==> config.mk <==
export PLATFORM = asap7
export DESIGN_NAME = dmem_access_unit
export DESIGN_NICKNAME = d
export VERILOG_FILES = /design/src/rtl/dmem_access_unit.sv
export SDC_FILE = /design/constraint.sdc
export NUM_CORES = 1
export LEC_CHECK = 0
export BUFFER_PORTS_ARGS = -buffer_cell BUFx2_ASAP7_75t_R
export CAP_MARGIN = 30
export CORE_MARGIN = 1
export CORE_UTILIZATION = 53
export CORNER = TC
export DETAILED_ROUTE_END_ITERATION = 12
export PLACE_DENSITY = 0.82
export SLEW_MARGIN = 30
export SYNTH_ARGS = -nofsm -noshare
export SYNTH_HDL_FRONTEND = slang
export SYNTH_SLANG_ARGS = --single-unit
==> constraint.sdc <==
# times in ps, capacitances in fF
create_clock -name clk -period 345 [get_ports clk]
set_input_delay 86.25 -clock clk [delete_from_list [all_inputs] [get_ports clk]]
set_output_delay 86.25 -clock clk [all_outputs]
set_load 3 [all_outputs]
==> src/rtl/dmem_access_unit.sv <==
// rtl/dmem_access_unit.sv - handshaked data-memory access unit with lane steering and load extension
// Holds the core via stall while one access walks IDLE -> REQ -> (WAIT_R) -> DONE.
module dmem_access_unit #(
  parameter int ADDR_WIDTH     = 32,
  parameter int TIMEOUT_CYCLES = 255
) (
  input  logic                  clk,
  input  logic                  rstn,
  input  logic                  mem_read,
  input  logic                  mem_write,
  input  logic [1:0]            maskmode,
  input  logic                  sext,
  input  logic [ADDR_WIDTH-1:0] address,
  input  logic [31:0]           write_data,
  output logic [31:0]           read_data,
  output logic                  stall,
  output logic                  misalign_err,
  output logic                  bus_err,
  output logic                  mem_req,
  output logic                  mem_we,
  output logic [ADDR_WIDTH-3:0] mem_addr,
  output logic [3:0]            mem_be,
  output logic [31:0]           mem_wdata,
  input  logic                  mem_gnt,
  input  logic                  mem_rvalid,
  input  logic [31:0]           mem_rdata
);

  typedef enum logic [1:0] {IDLE, REQ, WAIT_R, DONE} state_t;

  localparam logic [7:0] TO_LAST = 8'(TIMEOUT_CYCLES - 1);

  state_t                state_q;
  logic [7:0]            cnt_q;
  logic [1:0]            mode_q;
  logic                  sext_q;
  logic [1:0]            off_q;
  logic                  wr_q;
  logic [31:0]           read_data_q;
  logic                  misalign_err_q;
  logic                  bus_err_q;
  logic                  mem_req_q;
  logic                  mem_we_q;
  logic [ADDR_WIDTH-3:0] mem_addr_q;
  logic [3:0]            mem_be_q;
  logic [31:0]           mem_wdata_q;

  logic                  req_any;
  logic                  misaligned;
  logic [3:0]            st_be;
  logic [31:0]           st_wdata;
  logic [7:0]            ld_byte;
  logic [15:0]           ld_half;
  logic [31:0]           ld_ext;

  assign req_any = mem_read | mem_write;
  assign stall   = req_any & (state_q != DONE);

  // Alignment and store steering are evaluated on the live inputs, only used in IDLE.
  always_comb begin
    misaligned = 1'b0;
    st_be      = 4'b0000;
    st_wdata   = 32'h0;
    case (maskmode)
      2'b00: begin
        st_be    = 4'b0001 << address[1:0];
        st_wdata = {4{write_data[7:0]}};
      end
      2'b01: begin
        misaligned = address[0];
        st_be      = address[1] ? 4'b1100 : 4'b0011;
        st_wdata   = {2{write_data[15:0]}};
      end
      2'b10: begin
        misaligned = |address[1:0];
        st_be      = 4'b1111;
        st_wdata   = write_data;
      end
      default: misaligned = 1'b1;
    endcase
  end

  // Load extraction uses the latched offset/mode; sext_q=1 selects zero extension.
  always_comb begin
    ld_byte = 8'h0;
    case (off_q)
      2'd0:    ld_byte = mem_rdata[7:0];
      2'd1:    ld_byte = mem_rdata[15:8];
      2'd2:    ld_byte = mem_rdata[23:16];
      default: ld_byte = mem_rdata[31:24];
    endcase
    ld_half = off_q[1] ? mem_rdata[31:16] : mem_rdata[15:0];
    case (mode_q)
      2'b00:   ld_ext = {{24{~sext_q & ld_byte[7]}}, ld_byte};
      2'b01:   ld_ext = {{16{~sext_q & ld_half[15]}}, ld_half};
      default: ld_ext = mem_rdata;
    endcase
  end

  always_ff @(posedge clk) begin
    if (!rstn) begin
      state_q        <= IDLE;
      cnt_q          <= 8'h0;
      mode_q         <= 2'b00;
      sext_q         <= 1'b0;
      off_q          <= 2'b00;
      wr_q           <= 1'b0;
      read_data_q    <= 32'h0;
      misalign_err_q <= 1'b0;
      bus_err_q      <= 1'b0;
      mem_req_q      <= 1'b0;
      mem_we_q       <= 1'b0;
      mem_addr_q     <= '0;
      mem_be_q       <= 4'b0000;
      mem_wdata_q    <= 32'h0;
    end else begin
      misalign_err_q <= 1'b0;
      bus_err_q      <= 1'b0;
      case (state_q)
        IDLE: begin
          cnt_q <= 8'h0;
          if (req_any) begin
            mode_q <= maskmode;
            sext_q <= sext;
            off_q  <= address[1:0];
            wr_q   <= mem_write;
            if (misaligned) begin
              state_q        <= DONE;
              misalign_err_q <= 1'b1;
            end else begin
              state_q     <= REQ;
              mem_req_q   <= 1'b1;
              mem_we_q    <= mem_write;
              mem_addr_q  <= address[ADDR_WIDTH-1:2];
              mem_be_q    <= mem_write ? st_be : 4'b1111;
              mem_wdata_q <= mem_write ? st_wdata : 32'h0;
            end
          end
        end
        REQ: begin
          if (mem_gnt) begin
            mem_req_q <= 1'b0;
            cnt_q     <= 8'h0;
            state_q   <= wr_q ? DONE : WAIT_R;
          end else if (cnt_q == TO_LAST) begin
            mem_req_q   <= 1'b0;
            cnt_q       <= 8'h0;
            bus_err_q   <= 1'b1;
            read_data_q <= 32'h0;
            state_q     <= DONE;
          end else begin
            cnt_q <= cnt_q + 8'h1;
          end
        end
        WAIT_R: begin
          if (mem_rvalid) begin
            read_data_q <= ld_ext;
            cnt_q       <= 8'h0;
            state_q     <= DONE;
          end else if (cnt_q == TO_LAST) begin
            cnt_q       <= 8'h0;
            bus_err_q   <= 1'b1;
            read_data_q <= 32'h0;
            state_q     <= DONE;
          end else begin
            cnt_q <= cnt_q + 8'h1;
          end
        end
        default: begin
          cnt_q   <= 8'h0;
          state_q <= IDLE;
        end
      endcase
    end
  end

  assign read_data    = read_data_q;
  assign misalign_err = misalign_err_q;
  assign bus_err      = bus_err_q;
  assign mem_req      = mem_req_q;
  assign mem_we       = mem_we_q;
  assign mem_addr     = mem_addr_q;
  assign mem_be       = mem_be_q;
  assign mem_wdata    = mem_wdata_q;

endmodule
### Yosys cells after proc, flatten, opt, wreduce, memory -nomap -nowiden

Cells that the tools add are included.

| operators by class | value |
|---|---|
| add/subtract/negate cells | 1 |
| equality and inequality tests | 13 |
| shift-type cells | 1 |
| muxes and demuxes | 34 |
| bitwise logic cells | 6 |
| reduce and logical (&&, ||, !) cells | 12 |

Operators with widths:

| cell | number |
|---|---|
| $mux 32 | 4 |
| $pmux 32 s2 | 2 |
| $pmux 32 s3 | 1 |
| $mux 8 | 3 |
| $pmux 8 s3 | 1 |
| $mux 16 | 1 |
| $pmux 8 s2 | 1 |
| $pmux 4 s3 | 1 |
| $mux 2 | 5 |
| $mux 1 | 9 |
| $add 8x1->8 const B | 1 |
| $eq 2x1->1 const B | 4 |
| $eq 8x8->1 const B | 1 |
| $logic_not 2->1 | 4 |
| $mux 4 | 2 |
| $ne 2x2->1 const B | 4 |
| $eq 2x2->1 const B | 3 |
| $pmux 2 s3 | 1 |
| $reduce_and 3->1 | 2 |
| $pmux 1 s2 | 2 |
| $reduce_and 2->1 | 2 |
| $reduce_and 4->1 | 1 |
| $reduce_bool 2->1 | 2 |
| $shl 1x2->4 const A | 1 |
| 6 further kinds | 9 |

| storage, ports and cells | value |
|---|---|
| register bits after elaboration | 118 |
| logic and storage cells | 81 |

### Logic depth before layout (Yosys ltp)

Gate-level depths: netlist of the first run.

| depth | value |
|---|---|
| depth after elaboration | 6 |
| mapped depth | 8 |
| depth with buffers taken out | 5 |

### Worst setup path before layout of the first run

OpenSTA, ideal clock, no wires.

| timing path | value |
|---|---|
| path type | in2reg |
| from | input port maskmode[1] |
| to | register mem_wdata_q[17], in the netlist mem_wdata[17] |
| arrival | 264.4 ps |
| required time | 327.8 ps |
| slack | 63.4 ps |
| stages | 8 |
| path buffers | 3 |
| cell sequence | BUFx6f -> OAI21x1 -> AO22x1 -> BUFx6f -> NAND2x2 -> BUFx2 -> AO32x1 -> AND2x2 |

| between the ends | value |
|---|---|
| cells in the longest elaborated chain, start to end | 4 |

RTL lines:

| item | RTL line | RTL |
|---|---|---|
| from (decl) | 11 | `input logic [1:0] maskmode,` |
| $eq 2x2->1, or another cell as far along | 64 | `case (maskmode)` |
| $pmux 1 s3 | 64 |  |
| $not 1->1 (no source line) | - |  |
| $reduce_and 3->1 (no source line) | - |  |
| to (signal assigned) | 136 | `mem_wdata_q <= mem_write ? st_wdata : 32'h0;` |
| to (decl) | 46 | `logic [31:0] mem_wdata_q;` |

Parallel ways exist; a longest one is shown, timed or not.
A chain may end at the register's enable or synchronous reset.

### Worst setup path in the final report of the first run

| timing path | value |
|---|---|
| from | register state_q[0] |
| to | output port stall |

| between the ends | value |
|---|---|
| cells in the longest elaborated chain, start to end | 2 |

RTL lines:

| item | RTL line | RTL |
|---|---|---|
| from (decl) | 33 | `state_t state_q;` |
| from (signal assigned) | 144 | `state_q <= wr_q ? DONE : WAIT_R;` |
| $ne 2x2->1 | 57 | `assign stall = req_any & (state_q != DONE);` |
| $and 1x1->1 | 57 |  |
| to (decl) | 16 | `output logic stall,` |

No other way between the ends.

==> results of run 1 <==
==> critical path, cell delays in order (launching register included) <==
cell and delay (ps):
DFFHQNx1 84, OA21x2 38, BUFx2 24
==> routing by layer <==
metal / routed length [um] / GRT usage, % / share of wire, % / vias up
M7: 0 / 0 / 0 / -
M6: 0 / 0 / 0 / 0
M5: 141 / 5.35 / 7.0 / 0
M4: 282 / 5.21 / 14 / 138
M3: 920 / 21.3 / 45 / 523
M2: 680 / 24.4 / 34 / 3584
M1: - / - / - / 2733
==> per-stage QoR <==
| step | instances | total power [mW] | util [%] |
|---|---|---|---|
| detailed placement | 956 | 0.745 | 64.1 |
| global placement | 956 | 0.742 | 64.1 |
| CTS | 988 | 1.21 | 67.6 |
| finish | 988 | 1.21 | 67.6 |
| global route | 988 | 1.24 | 67.6 |
| floorplan | 691 | 0.682 | - |
==> final timing paths <==
kind,from,to,slack [ps]
worst min-delay path,mem_rdata[25],read_data[25],28
worst max-delay path,state_q[0],stall,29
worst max register to register,mode_q[1],read_data[30],48
worst min register to register,read_data[11],read_data[11],64
==> power breakdown <==
part	internal, mW	leakage (nW)	switching (mW)
Sequential	0.453	26.2	0.0161
Clock	0.298	7.95	0.178
Combinational	0.123	65.8	0.142
Total	0.874	99.9	0.336
==> synth_stat cells, types with 2 or more instances <==
cell type and instances:
BUFx2 36, OA21x2 51, AOI21x1 18, AO221x1 23
OAI22x1 6, AO22x1 9, INVx2 2, AO32x1 19
BUFx3 5, DFFHQNx1 118, NOR2x1 5, OR4x1 2
OR2x2 13, BUFx4f 2, INVx1 123, OAI21x1 5
NAND2x1 44, BUFx6f 5, OA211x2 40, AND2x2 52
AND3x1 31, NAND2x2 2, AOI221x1 6, AO21x1 61
OR3x1 7
==> layout make-up <==
type | instances | area [sq um] | share of cell area [%]
multi-input combinational | 400 | 41.6 | 39.2
tap | 92 | 2.68 | 2.53
timing repair buffer | 221 | 16.4 | 15.5
inverter | 125 | 5.50 | 5.18
sequential | 118 | 34.4 | 32.4
clock inverter | 8 | 0.671 | 0.632
clock buffer | 24 | 4.81 | 4.54
==> kinds of logic (layout without fill, tap and decap cells) <==
logic type / count (synthesis) / count (layout) / share of synthesized area [%]
AOI/OAI and AO/OA: 239 / 239 / 31.5
xor gates and xnor gates: 2 / 2 / 0.375
buffers and inverters: 173 / 378 / 11.1
DFF: 118 / 118 / 40.2
and+or+nand+nor: 159 / 159 / 16.8
==> sequential cells by signal, summed over array words and instances (netlist names) <==
signal / flops
bus_err: 1
mem_wdata: 32
mem_req: 1
sext_q: 1
mem_addr: 30
wr_q: 1
mem_we: 1
mode_q: 2
cnt_q: 8
mem_be: 4
misalign_err: 1
off_q: 2
state_q: 2
read_data: 32
==> run_results.csv, run 1 <==
group,metric,value,unit
die,die_h,14.7,um
synth,ys_ff_latch,118,
final_layout,final_cell_area,106,sq um
timing,layout_min_cycle_time,316,ps
min_path,worstHoldPathCells,2,
synth,mappedNetlistArea,85.5,sq um
worst_setup_path,r2r_cells,3,
place,dp_hpwl,1.53,mm
final_layout,drive_gt1_share,46.5,%
clock_tree,cts_max_level,4,
timing,rsz0062_at_grt,"no",
synth,synthCells,691,
die,die_w,14.7,um
die,num_rows,46,
clock_tree,clockRootBuffer,"BUFx4",
clock_tree,clk_path_buf_depth,2,
final_layout,final_nets,988,
timing,hold_slack,27.9,ps
timing,setup_ws,29.2,ps
routing,wire_per_inst,2.05,um
die,io_pins,208,
die,die_area,216,sq um
die,start_util,54.5,%
routing,wl,2.02,mm
synth,synthFlopType,"DFFHQNx1",
job,drv_cap,0,
final_layout,final_cell_mix,"208 x BUFx2, 123 x INVx1, 118 x DFFHQNx1",
final_layout,n_antenna_cell,0,
timing,relSlewSlack,63.1,%
synth,synthArstFlopShare,0,%
clock_tree,clock_sinks,118,
timing,finalClockSkew,5.80,ps
timing,tns,0,ps
routing,dr.pass1.iters,4,
min_path,hold_class,"input port to flip-flop",
clock_tree,cts_buffers,17,
global_route,grt_pass1_vias,6710,
final_layout,area_growth,24.1,%
power,leakage,99.9,nW
routing,drtIter0Drc,279,
routing,final_antenna_net_count,0,
final_layout,nFillCells,824,
place,place.gp.congestion,0.601,
timing,maxSlewViolCount,0,
timing,worstMarginPinSlew,118,ps
power,p_per_area,11400,nW/um^2
timing,fmax,3.17,GHz
worst_setup_path,start_kind,"flip-flop",
synth,synth_area_per_cell,0.124,sq um
synth,synthTopCellsByArea,"DFFHQNx1 40%, INVx1 6.3%, AO21x1 6.2%, OA21x2 6.1%, OA211x2 5.5%",
routing,num_vias,6978,
clock_tree,clk_latency,84,ps
clock_tree,cts_setup_buffers,0,
place,io_buffer_count,207,
place,pre_cts_slack,16.6,ps
worst_setup_path,required,259,ps
power,ir_drop,3.91,mV
worst_setup_path,crit_type,"flip-flop to output port",
timing,setup_viol,0,
clock_tree,cts_tree,"done",
synth,ys_warn_count,1,
worst_setup_path,critPathMaxFanout,10,
synth,synth_top_area_share,40.2,%
timing,hold_violations,0,
synth,syn_nets,796,
timing,period_share,91.5,%
clock_tree,ctsHoldBuffers,0,
routing,drc,0,
global_route,grt_usage,11.4,%
synth,yosys.area.top_type,"DFFHQNx1",
synth,synthDistinctLibCells,31,
synth,ys_seq_area_share,40.2,%
clock_tree,cts_resized,0,
global_route,grt_pass1_wl,3.14,mm
final_layout,mostFrequentLayoutCell,"BUFx2",
routing,avgViaCountPerCell,7.06,
worst_setup_path,cp.arrival,230,ps
global_route,overflow,0,
clock_tree,path_clk_slew,15,ps
worst_setup_path,cp-end-kind,"output port",
place,place_area,101,sq um
global_route,grt_max_degree,45,
die,core,157,sq um
outcome,status,"completed",
(Power assumes the default switching activity.)
==> inputs of run 2 (changes only) <==
--- a/config.mk
+++ b/config.mk
@@ -12,6 +12,7 @@
 export CORNER = TC
 export DETAILED_ROUTE_END_ITERATION = 12
 export PLACE_DENSITY = 0.82
+export REMOVE_ABC_BUFFERS = 1
 export SLEW_MARGIN = 30
 export SYNTH_ARGS = -nofsm -noshare
 export SYNTH_HDL_FRONTEND = slang
==> run_results.csv, run 2 (synthesis results as in run 1) <==
group,metric,value,unit
power,ir_drop,3.44,mV
final_layout,drive_gt1_share,46.5,%
outcome,status,"completed",
routing,drc,0,
die,die_h,14.7,um
final_layout,n_antenna_cell,0,
clock_tree,cts_resized,0,
timing,hold_slack,30.2,ps
worst_setup_path,required,259,ps
die,num_rows,46,
worst_setup_path,path_cells,"OA21x2 -> BUFx2",
routing,wl_m2,659,um
die,die_w,14.7,um
power,total_power,1.16,mW
die,io_pins,208,
clock_tree,clk_path_buf_depth,2,
final_layout,final_nets,991,
worst_setup_path,cp.arrival,228,ps
worst_setup_path,worst_path_max_delay_cell,"DFFHQNx1",
clock_tree,clock_sinks,118,
clock_tree,cts_tree,"done",
worst_setup_path,critPathMaxFanout,10,
timing,hold_violations,0,
worst_setup_path,crit_type,"flip-flop to output port",
die,core,157,sq um
place,dp_cells,959,
global_route,overflow,0,
min_path,min_from,"mem_rdata[28]",
final_layout,final_util,67.5,%
final_layout,final_cell_mix,"209 x BUFx2, 123 x INVx1, 118 x DFFHQNx1",
routing,dr.pass1.iters,4,
timing,setup_viol,0,
final_layout,area_growth,23.9,%
clock_tree,ctsHoldBuffers,0,
routing,final_antenna_net_count,0,
clock_tree,clockRootBuffer,"BUFx4",
worst_setup_path,cp-end-kind,"output port",
global_route,grt_pass1_vias,6905,
routing,drtIter0Drc,178,
routing,wire_per_inst,2.07,um
final_layout,mostFrequentLayoutCell,"BUFx2",
worst_setup_path,r2r_cells,5,
worst_setup_path,r2r_start,"state_q[0]",
final_layout,finalNonFillerCells,988,
global_route,use_m4,4.32,%
place,dp_hpwl,1.57,mm
global_route,grt_max_degree,46,
timing,relSlewSlack,61.7,%
global_route,use_m3,22.6,%
clock_tree,cts_buffers,17,
global_route,grt_usage,11.5,%
timing,maxSlewViolCount,0,
die,start_util,54.5,%
clock_tree,clk_latency,82,ps
die,die_area,216,sq um
job,drv_cap,0,
global_route,grt_pass1_wl,3.19,mm
timing,fmax,3.18,GHz
routing,m4_length,246,um
place,io_buffer_count,207,
routing,dr_wl_m3,955,um
timing,layout_min_cycle_time,314,ps
routing,num_vias,7040,
clock_tree,cts_max_level,4,
routing,avgViaCountPerCell,7.13,
global_route,top_usage_layer,"M2",
clock_tree,path_clk_slew,14,ps
timing,tns,0,ps
timing,worstMarginPinSlew,122,ps
worst_setup_path,worst_path_largest_cell_delay,81,ps
power,leakage,99.6,nW
min_path,hold_class,"input port to flip-flop",
worst_setup_path,start_kind,"flip-flop",
global_route,use_m2,23.3,%
timing,rsz0062_at_grt,"no",
power,p_per_area,11000,nW/um^2
timing,period_share,91.1,%
worst_setup_path,crit_path_start,"state_q[1]",
timing,finalClockSkew,4.42,ps
routing,wl,2.04,mm
clock_tree,cts_setup_buffers,0,
min_path,worstHoldPathCells,2,
final_layout,nFillCells,820,
place,place.gp.congestion,0.585,
==> run 2: cell types whose count changed in the layout (fill, tap and decap cells not counted), sizes merged <==
cell / delta
BUF: +7
INV: -7
==> run 2: per-layer routing <==
layer	vias up	share of wire [%]
M2	3611	32
M1	2736	-
M5	0	8.8
M3	544	47
M7	-	0
M6	0	0
M4	149	12
==> run 2: worst paths after layout <==
| check | endpoint | slack, ps |
|---|---|---|
| worst max-delay path | stall | 31 |
| worst min-delay path | read_data[28] | 30 |
| worst max register to register | read_data[7] | 46 |
| worst min register to register | read_data[8] | 64 |
==> run 2: critical path, delay by kind of cell (launching register included) <==
kind	cells	cell delay, ps
buffers and inverters	1	24
AOI/OAI and AO/OA	1	40
DFF	1	81
==> run 2: area by class of cell <==
type                       count  area (sq um)  share of cell area, %
clock inverter                 1        0.0729                 0.0688
sequential                   118          34.4                   32.5
timing repair buffer         224          16.9                   16.0
clock buffer                  28          4.74                   4.47
inverter                     125          5.50                   5.19
multi-input combinational    400          41.6                   39.3
tap                           92          2.68                   2.53
==> run 2: power by group <==
part	switching, mW	internal, mW	leakage [nW]
clock	0.156	0.269	6.81
sequential	0.0161	0.454	26.2
combinational	0.143	0.126	66.6
==> run 2: through the flow <==
step	area [sq um]	worst slack, ps
after floorplan	81.5	-136
after global placement	101	32.8
after detailed placement	101	28.7
after CTS	106	29.9
after global routing	106	23.4
final	106	30.9
==> inputs of run 3 (changes only) <==
==> constraint.sdc (replaced) <==
# times in ps, capacitances in fF
create_clock -name clk -period 340 [get_ports clk]
set_input_delay 85 -clock clk [delete_from_list [all_inputs] [get_ports clk]]
set_output_delay 85 -clock clk [all_outputs]
set_load 3 [all_outputs]
==> run_results.csv, run 3 (synthesis results as in run 1) <==
group,metric,value,unit
routing,num_vias,7175,
routing,drc,0,
worst_setup_path,worst_path_largest_cell_delay,81,ps
timing,tns,0,ps
clock_tree,cts_max_level,4,
routing,drtIter0Drc,229,
timing,rsz0062_at_grt,"no",
place,io_buffer_count,207,
worst_setup_path,crit_path_start,"state_q[1]",
timing,period_share,92.3,%
timing,setup_viol,0,
power,leakage,101,nW
worst_setup_path,cp.arrival,229,ps
die,start_util,54.5,%
final_layout,finalNonFillerCells,991,
min_path,min_to,"read_data[28]",
worst_setup_path,required,255,ps
timing,hold_violations,0,
place,dp_cells,959,
die,die_w,14.7,um
global_route,grt_max_degree,64,
place,place_area,101,sq um
final_layout,final_nets,991,
clock_tree,cts_resized,0,
worst_setup_path,path_cells,"OA21x2 -> BUFx2",
routing,avgViaCountPerCell,7.24,
worst_setup_path,start_kind,"flip-flop",
final_layout,n_antenna_cell,0,
worst_setup_path,cp-end-kind,"output port",
routing,dr.pass1.iters,4,
worst_setup_path,r2r_slack,40,ps
clock_tree,clk_path_buf_depth,2,
clock_tree,cts_setup_buffers,0,
worst_setup_path,cp_num_buf_inv,1,
timing,layout_min_cycle_time,314,ps
timing,relSlewSlack,62.9,%
min_path,hold_class,"input port to flip-flop",
clock_tree,clk_latency,83,ps
job,drv_cap,0,
clock_tree,cts_tree,"done",
global_route,overflow,0,
die,num_rows,46,
die,core,157,sq um
worst_setup_path,r2r_cells,5,
worst_setup_path,r2r_end,"read_data[31]",
worst_setup_path,crit_type,"flip-flop to output port",
worst_setup_path,cp_top_family,"flip-flops",
final_layout,final_cell_mix,"208 x BUFx2, 123 x INVx1, 118 x DFFHQNx1",
global_route,grt_usage,11.6,%
timing,worstMarginPinSlew,119,ps
die,die_h,14.7,um
worst_setup_path,r2r_start,"state_q[0]",
die,io_pins,208,
power,p_per_area,11800,nW/um^2
power,total_power,1.26,mW
final_layout,mostFrequentLayoutCell,"BUFx2",
worst_setup_path,worst_path_max_delay_cell,"DFFHQNx1",
min_path,min_from,"mem_rdata[28]",
place,dp_hpwl,1.57,mm
outcome,status,"completed",
routing,final_antenna_net_count,0,
final_layout,final_cell_area,107,sq um
final_layout,area_growth,25.0,%
timing,hold_slack,29.2,ps
routing,wl,2.09,mm
timing,maxSlewViolCount,0,
global_route,grt_pass1_vias,6802,
worst_setup_path,critPathMaxFanout,10,
clock_tree,clock_sinks,118,
final_layout,drive_gt1_share,46.7,%
timing,fmax,3.19,GHz
global_route,grt_pass1_wl,3.20,mm
clock_tree,path_clk_slew,14,ps
clock_tree,ctsHoldBuffers,0,
min_path,worstHoldPathCells,2,
die,die_area,216,sq um
clock_tree,cts_buffers,17,
timing,finalClockSkew,4.64,ps
routing,wire_per_inst,2.10,um
place,place.gp.congestion,0.586,
clock_tree,clockRootBuffer,"BUFx4",
power,ir_drop,5.78,mV
## run 3: metal layers
metal  wire length (um)  global-route usage (%)  vias up
M4                  251                    4.41      163
M3                  985                    23.1      563
M1                    -                       -     2739
M7                    0                       0        -
M6                    0                       0        0
M2                  676                    23.2     3710
M5                  171                    6.19        0
## run 3: stage by stage
step	utilization [%]	setup WS [ps]
6_report	68.1	26.0
4_1_cts	68.1	25.2
3_5_place_dp	64.4	24.3
3_3_place_gp	64.4	29.2
5_1_grt	68.1	16.4
2_1_floorplan	-	-140
## run 3: area by class of cell
type | count | area (sq um)
Fill cell | 804 | 50.1
Tap cell | 92 | 2.68
Inverter | 125 | 5.50
Multi-Input combinational cell | 400 | 41.6
Timing Repair Buffer | 224 | 16.9
Clock buffer | 30 | 5.69
Clock inverter | 2 | 0.146
Sequential cell | 118 | 34.4
## run 3: worst max-delay path by stage
stage	endpoint	slack (ps)	cells past startpoint
2_1_floorplan	mem_wdata[16]	-140	5
3_3_place_gp	mem_addr[21]	29	6
3_5_place_dp	mem_addr[25]	24	6
4_1_cts	stall	25	2
5_1_grt	stall	16	2
6_report	stall	26	2
## run 3: worst reg2reg max path, stage by stage (launching register included)
cell and delay (ps):
DFFHQNx1 81, NOR2x1 30, AND2x2 28, OAI21x1 32
AND3x2 66, AO221x1 48
## run 3: where the power goes
| part | total (mW) | leakage (nW) | internal (mW) | switching, mW |
|---|---|---|---|---|
| logic | 0.274 | 66.5 | 0.128 | 0.146 |
| clock network | 0.510 | 8.49 | 0.339 | 0.170 |
| registers | 0.476 | 26.2 | 0.460 | 0.0163 |
| total | 1.26 | 101 | 0.927 | 0.333 |
